`config.mk`:
```
export PLATFORM = asap7
export DESIGN_NAME = lfsr_chk_cnt
export DESIGN_NICKNAME = d
export VERILOG_FILES = /design/src/rtl/lfsr_chk_cnt.sv
export SDC_FILE = /design/constraint.sdc
export NUM_CORES = 1
export LEC_CHECK = 0
export BUFFER_PORTS_ARGS = -buffer_cell BUFx2_ASAP7_75t_R
export CAP_MARGIN = 20
export CORE_MARGIN = 1.5
export CORE_UTILIZATION = 50
export CORNER = TC
export DETAILED_ROUTE_END_ITERATION = 10
export HOLD_SLACK_MARGIN = 3.0
export PLACE_DENSITY = 0.82
export REMOVE_ABC_BUFFERS = 1
export SYNTH_ARGS = -nofsm -noshare
export SYNTH_HDL_FRONTEND = slang
export SYNTH_SLANG_ARGS = --single-unit
```
`constraint.sdc`:
```
# times in ps, capacitances in fF
create_clock -name clk -period 620 [get_ports clk]
set_input_delay 31 -clock clk [delete_from_list [all_inputs] [get_ports clk]]
set_output_delay 31 -clock clk [all_outputs]
set_load 5 [all_outputs]
```
`src/rtl/lfsr_chk_cnt.sv`:
```
// rtl/lfsr_chk_cnt.sv - saturating counter with increment and clear
module lfsr_chk_cnt #(
   parameter int CNT_W = 16
) (
   input  logic             clk,
   input  logic             reset,
   input  logic             clear,
   input  logic             inc,
   output logic [CNT_W-1:0] count
);

   always_ff @(posedge clk) begin
      if (reset || clear) begin
         count <= '0;
      end else if (inc && (count != {CNT_W{1'b1}})) begin
         count <= count + CNT_W'(1);
      end
   end

endmodule

```
# [Word-level counts from Yosys, hierarchy flattened]
# Cells that the tools add are included.
[classes] n_addsub=1 eq_ne=1 n_reduce_logical=2
[op_table] cell="adder 16 x 1 -> 16 bit (second input constant)" n=1
[op_table] cell="!= test 16 bit (second input constant)" n=1
[op_table] cell="logical AND 1 bit" n=1
[op_table] cell="logical OR 1 bit" n=1
[totals] register_bits=16 input_bits=4 output_inout_bits=16 word_cells=5

# [Depth between registers and ports, before layout]
# Gate-level depths: netlist of the first run.
[logic_depth] depth_word=2 ltp_mapped=6 depth_no_buf=4

# [Least setup slack after synthesis of the first run]
# OpenSTA, ideal clock, no wires.
[synth_path] kind="reg-to-reg" start="reg count[3]" end="reg count[1]" setup_ps=20.2 arrival_ps=238.7 t_required_ps=599.8 setup_slack_ps=361.1 path_stages_with_launch=6 period_less_slack_ps=258.9 path_cell_list="DFFHQNx1 -> OR5x1 -> BUFx3 -> OR4x2 -> NAND3x1 -> OA211x2"
[synth_between] elab_chain_cells=2
[synth_rtl] item="start: declaration" line_no="9" text="output logic [CNT_W-1:0] count"
[synth_rtl] item="start signal: assignment" line_no="16" text="count <= count + CNT_W'(1);"
[synth_rtl] item="!= test 16 bit" line_no="15" text="end else if (inc && (count != {CNT_W{1'b1}})) begin"
[synth_rtl] item="logical AND 1 bit" line_no="15"
# Every way passes these cells.
# A chain may end at the register's enable or synchronous reset.

# [Final worst setup path of the first run]
[layout_path] start="reg count[3]" end="reg count[14]"
[layout_between] elab_chain_cells=2 word_cells_on_any_way=3
[layout_rtl] item="branches (longest 2 deep; another with adder 16 x 1 -> 16 bit)"
# Parallel ways; which one is timed is not known.

==> results of run 1 <==
[metrics by stage]
step / setup WS (ps) / cells
floorplan: 362 / 99
global placement: 357 / 154
detailed placement: 353 / 154
CTS: 354 / 157
global route: 348 / 157
finish: 352 / 157
[area by class of cell]
cell class | instances | share of cell area
inverters | 18 | 0.0514
well taps | 36 | 0.0685
flip-flops and latches | 16 | 0.304
multi-input cells | 65 | 0.471
clock buffers | 3 | 0.0143
repair buffers | 19 | 0.0904
[layer usage]
metal / track usage / routed length [um] / vias to the layer above
M1: - / - / 399
M7: 0 / 0 / -
M4: 0.0148 / 23 / 11
M3: 0.0857 / 108 / 52
M2: 0.0973 / 90 / 500
M6: 0 / 0 / 0
M5: 0.0275 / 11 / 0
[kinds of logic (layout without fill, tap and decap cells)]
group | count (synthesis) | count (layout) | synth area share
buffers and inverters | 22 | 40 | 0.0843
DFF | 16 | 16 | 0.360
AOI/OAI and AO/OA | 22 | 22 | 0.227
and+or+nand+nor | 43 | 43 | 0.329
[layout by cell type, fill, tap and decap left out]
cell | synthesis | routed
AO21x1 | 7 | 7
AOI211x1 | 1 | 1
BUFx2 | 3 | 22
NAND3x1 | 1 | 1
AND3x1 | 8 | 8
OR5x1 | 2 | 2
INVx1 | 18 | 18
OR4x1 | 6 | 6
AOI21x1 | 4 | 4
OAI21x1 | 1 | 1
NOR2x1 | 4 | 4
AND5x1 | 1 | 1
OA21x2 | 2 | 2
OR2x2 | 3 | 3
NAND2x1 | 1 | 1
OA211x2 | 2 | 2
DFFHQNx1 | 16 | 16
NOR3x1 | 3 | 3
AO31x2 | 4 | 4
OR3x1 | 9 | 9
AOI221x1 | 1 | 1
OR4x2 | 1 | 1
AND3x2 | 1 | 1
AND2x2 | 3 | 3
[critical path, stage by stage, from the launching register on]
cell,delay (ps)
DFFHQNx1,71
OR5x1,73
OR4x1,61
OR4x1,42
AND3x2,19
[power by group through the flow]
stage	registers [uW]	clock network, uW	logic [uW]
3_3_place_gp	32.0	0	2.37
6_report	30.7	14.2	2.40
3_5_place_dp	32.0	0	2.41
5_1_grt	30.7	15.3	2.53
4_1_cts	30.7	14.5	2.42
2_1_floorplan	32.0	0	1.52
[worst min-delay path by stage]
stage | endpoint | cells past startpoint | slack (ps) | start
after floorplan | count[0]$_SDFFE_PP0P_ | 2 | 51 | inc
after global placement | count[10]$_SDFFE_PP0P_ | 1 | 60 | count[10]$_SDFFE_PP0P_
after detailed placement | count[10]$_SDFFE_PP0P_ | 1 | 60 | count[10]$_SDFFE_PP0P_
after CTS | count[15]$_SDFFE_PP0P_ | 3 | 24 | clear
after global routing | count[15]$_SDFFE_PP0P_ | 3 | 22 | clear
final | count[15]$_SDFFE_PP0P_ | 3 | 23 | clear
==> run metrics, run 1 <==
worst r2r src count[3]$_SDFFE_PP0P_; Tot Pwr 47.3 uW; Post-CTS Resized 0; VDD IR max 1070 uV; CTS Buf Count 3; Max-slew headroom 0.745; number of fill cells 150; Max Fanout on Critical Path 6; Tcrit/Tclk final 0.432; register area share after synthesis 0.360; overall die area between 60 and 70 sq um; Worst EP required ~660 ps; area grow syn2layout 18.1%; R2R Setup Slk 352 ps; nets 127; asr flop ratio synth 0; Setup crit end count[14]$_SDFFE_PP0P_; final hold vios 0; Int Power ~36 uW; wire length per cell approximately 1.5 um; share of layout cells above drive strength 1 0.314; multi-input logic area between 7 and 8 sq um; Critical R2R Capture count[14]$_SDFFE_PP0P_; n_diodes 0; final setup fails 0; syn_area_per_cell 0.126 sq um; Vias/cell 6.13; # hold bufs at CTS 0; most instantiated cells after synthesis INVx1, DFFHQNx1, OR3x1; initial detailed-routing violation count 34; worst hold path class in -> reg; CP arrival around 310 ps; cell row count 18; leading area contributor after synthesis DFFHQNx1; WL final between 200 and 250 um; core area roughly 25 sq um; GRT Total Usage 0.0459; final hold slack approximately 23 ps; CP Class reg -> reg; Clock Latency Late Sink roughly 43 ps; CTS sink cnt 16; Synth cell types 25; clock buffer depth 2; most common cell in the netlist INVx1; Lkg Pwr about 0.013 uW; final cell utilization of the core 0.621; largest net degree at the start of global routing 13; Reg with most FFs count; Power Density a little over 3000 nW/um^2; setup TNS 0 ps; Net Sw Frac 0.232; Post-CTS Repair Setup Buffers 0; first-pass GRT wire length 397 um; Initial Util 0.526; Setup crit start count[3]$_SDFFE_PP0P_; YS warnings 1; Post-DP Area 15.1 sq um; Root Buffer BUFx2; Slew @ Worst Pin 81.6 ps; most common flop cell mapped by yosys DFFHQNx1; IO buf count 19; GR Overflow Total 0; biggest regs count (16); Largest register FFs 16; Reg clk slew, reported paths approximately 27 ps; CTS tree done; Via Count a little under 1000; first drt pass iteration count 2; Final HPWL DP between 150 and 200 um; sequential share of power 0.648; FF-to-FF path depth 4; Mapped Cells between 100 and 150; Routed Antenna Nets 0; Final Instance Area 15.3 sq um; Ports 20; vias in the first global route approximately 900; RSZ-0062 raised after global routing false; synth top area cells DFFHQNx1, AO31x2, INVx1; clock power share 0.301; register area 4.67 sq um; width of the die 8.09 um; NetSw about 11 uW; Critical Path End Type flip-flop; CTS H-tree lvls 1; synthesized flop and latch total 16; Die H a little over 8 um; crit path time final 268 ps; status completed; MaxCap Viol Count 0; synthesized area 13.0 sq um; clk_skew 3.23 ps; fmax 3.73 GHz; routability cong. between 0.5 and 0.6; combinational share of power 0.051; Slew Limit Fails 0; Critical Path Start Type flip-flop; DR DRC count 0; top cell type's share of synthesized area 0.360
Note: power is estimated with default switching activity, not from simulation.
==> run 2: changes to the inputs <==
==> constraint.sdc (replaced) <==
# times in ps, capacitances in fF
create_clock -name clk -period 260 [get_ports clk]
set_input_delay 13 -clock clk [delete_from_list [all_inputs] [get_ports clk]]
set_output_delay 13 -clock clk [all_outputs]
set_load 5 [all_outputs]
==> run 2 against run 1 <==
Routed wire length increased by 3.0%. First-iteration DRC count decreased by 50%. Non-clock buffer count grew 10. Die area unchanged. Clock skew grew 0.12 ps. Sequential power up 140%. Cell count grew 7.0%. Critical path depth unchanged. Count of clock-buffer cells in the layout up 1. Clock power rose to 3.0 times the previous value. Register-to-register slack got worse by 340 ps.
==> run metrics, run 2 (synthesis results as in run 1) <==
first drt pass iteration count 2 (unchanged); status completed; commonest non-fill, non-tap cell in the layout BUFx2; CP arrival 290 ps (-19 ps); fmax 4.01 GHz (+7.4%); Ports 20 (unchanged); routed wl M4 21 um (-8.7%); final hold vios 0 (unchanged); IO buf count 19 (unchanged); wire length per cell 1.43 um (-3.8%); CTS sink cnt 16 (unchanged); initial detailed-routing violation count 17 (-50%); critical-path cell list OR3x1, OR3x1, AO31x2, OA211x2; RSZ-0062 raised after global routing false; cell row count 18 (unchanged); Tot Pwr 121 uW (+160%); Initial Util 0.526 (unchanged); nets 137 (+7.9%); largest net degree at the start of global routing 13 (unchanged); Finished Layout Cells 168 (+7.0%); Clock Latency Late Sink 44 ps (about the same); first-pass GRT wire length 428 um (+7.8%); Vias/cell 5.99 (-2.3%); CTS H-tree lvls 1 (unchanged); WL final 241 um (+3.0%); vias in the first global route 1003 (+11%); GRT Total Usage 0.0482 (+0.00224); Routed Antenna Nets 0 (unchanged); MaxCap Viol Count 0 (unchanged); wire length on M3 121 um (+12%); Max Fanout on Critical Path 8 (+2); n_diodes 0 (unchanged); M2 wire length 88 um (-2.2%); Final Instance Area 16.3 sq um (+6.5%); Final HPWL DP 203 um (+9.5%); clock buffer depth 2 (unchanged); core area 24.7 sq um (unchanged); clk_skew 3.35 ps (+0.116 ps); share of layout cells above drive strength 1 0.371 (+0.0572); Slew Limit Fails 0 (unchanged); GR Overflow Total 0 (unchanged); placed insts 164 (+6.5%); DR DRC count 0 (unchanged); crit path time final 250 ps (-18.5 ps); number of fill cells 144 (-4.0%); Die H 8.09 um (unchanged); Tcrit/Tclk final 0.960 (+0.528); Max-slew headroom 0.748 (+0.00251); Post-CTS Resized 0 (unchanged); setup TNS 0 ps (unchanged); VDD IR max 3920 uV (+270%); biggest regs count (16); final setup fails 0 (unchanged); Worst path max stage delay 66 ps (-7 ps); CTS tree done; routability cong. 0.529 (+3.8%); Slew @ Worst Pin 80.8 ps (-0.804 ps); worst hold path class in -> reg; Reg clk slew, reported paths 29 ps (about the same); most frequent cells in the layout BUFx2, INVx1, DFFHQNx1; Max Used Layer M5; Reg with most FFs count; Power Density 7430 nW/um^2 (+140%); Largest register FFs 16 (unchanged); Critical Path Start Type flip-flop; Critical Path End Type flip-flop; Buf/Inv on CP 0 (unchanged); # hold bufs at CTS 0 (unchanged); CP Class reg -> reg; Root Buffer BUFx2; CTS Buf Count 3 (unchanged); overall die area 65.5 sq um (unchanged); width of the die 8.09 um (unchanged); cell mode on critical path OR3x1; Worst EP required 300 ps (-361 ps); Post-DP Area 16.0 sq um (+5.8%); Via Count 1006 (+4.6%); area grow syn2layout 25.7%; Lkg Pwr 0.0152 uW (+17%); Post-CTS Repair Setup Buffers 0 (unchanged); slowest cell on the critical path DFFHQNx1; cell family with most CP delay simple AND/OR/NAND/NOR gates
-- run 2: cell types whose count changed in the layout (fill, tap and decap cells not counted) --
cell    change
BUFx4f      +1
BUFx3      +10
-- run 2: metrics by stage --
stage / utilization / setup WS (ps) / hold WS (ps)
final: 0.661 / 10.3 / 3.48
after floorplan: - / 2.26 / 32.9
after global routing: 0.661 / 3.91 / 3.23
after global placement: 0.648 / 15.2 / 54.9
after detailed placement: 0.648 / 9.50 / 56.1
after CTS: 0.661 / 10.8 / 4.10
-- run 2: layer usage --
metal / track usage / vias up
M7: 0 / -
M6: 0 / 0
M5: 0.0213 / 0
M4: 0.0166 / 11
M3: 0.103 / 50
M2: 0.0923 / 525
M1: - / 420
-- run 2: layout make-up --
type                    count  area [sq um]  area share
multi-input cells          65          7.22       0.442
flip-flops and latches     16          4.67       0.286
repair buffers             29          2.26       0.139
well taps                  36          1.05      0.0643
inverters                  18         0.787      0.0483
clock buffers               4         0.335      0.0206
-- run 2: worst paths after layout --
kind	end	depth (start not counted)	from	slack, ps
worst max-delay path	count[11]$_SDFFE_PP0P_	4	count[5]$_SDFFE_PP0P_	10
worst min-delay path	count[15]$_SDFFE_PP0P_	3	clear	3
worst max register to register	count[11]$_SDFFE_PP0P_	4	count[5]$_SDFFE_PP0P_	10
worst min register to register	count[7]$_SDFFE_PP0P_	1	count[7]$_SDFFE_PP0P_	62
-- run 2: worst reg2reg max path, stage by stage (launching register included) --
cell and delay (ps):
DFFHQNx1 66, OR3x1 55, OR3x1 64, AO31x2 28, OA211x2 34
-- run 2: where the power goes --
part	internal, uW	switching, uW	total [uW]
clock network	18.9	23.0	41.9
registers	72.6	0.157	72.8
logic	2.28	4.15	6.44
total	93.8	27.3	121
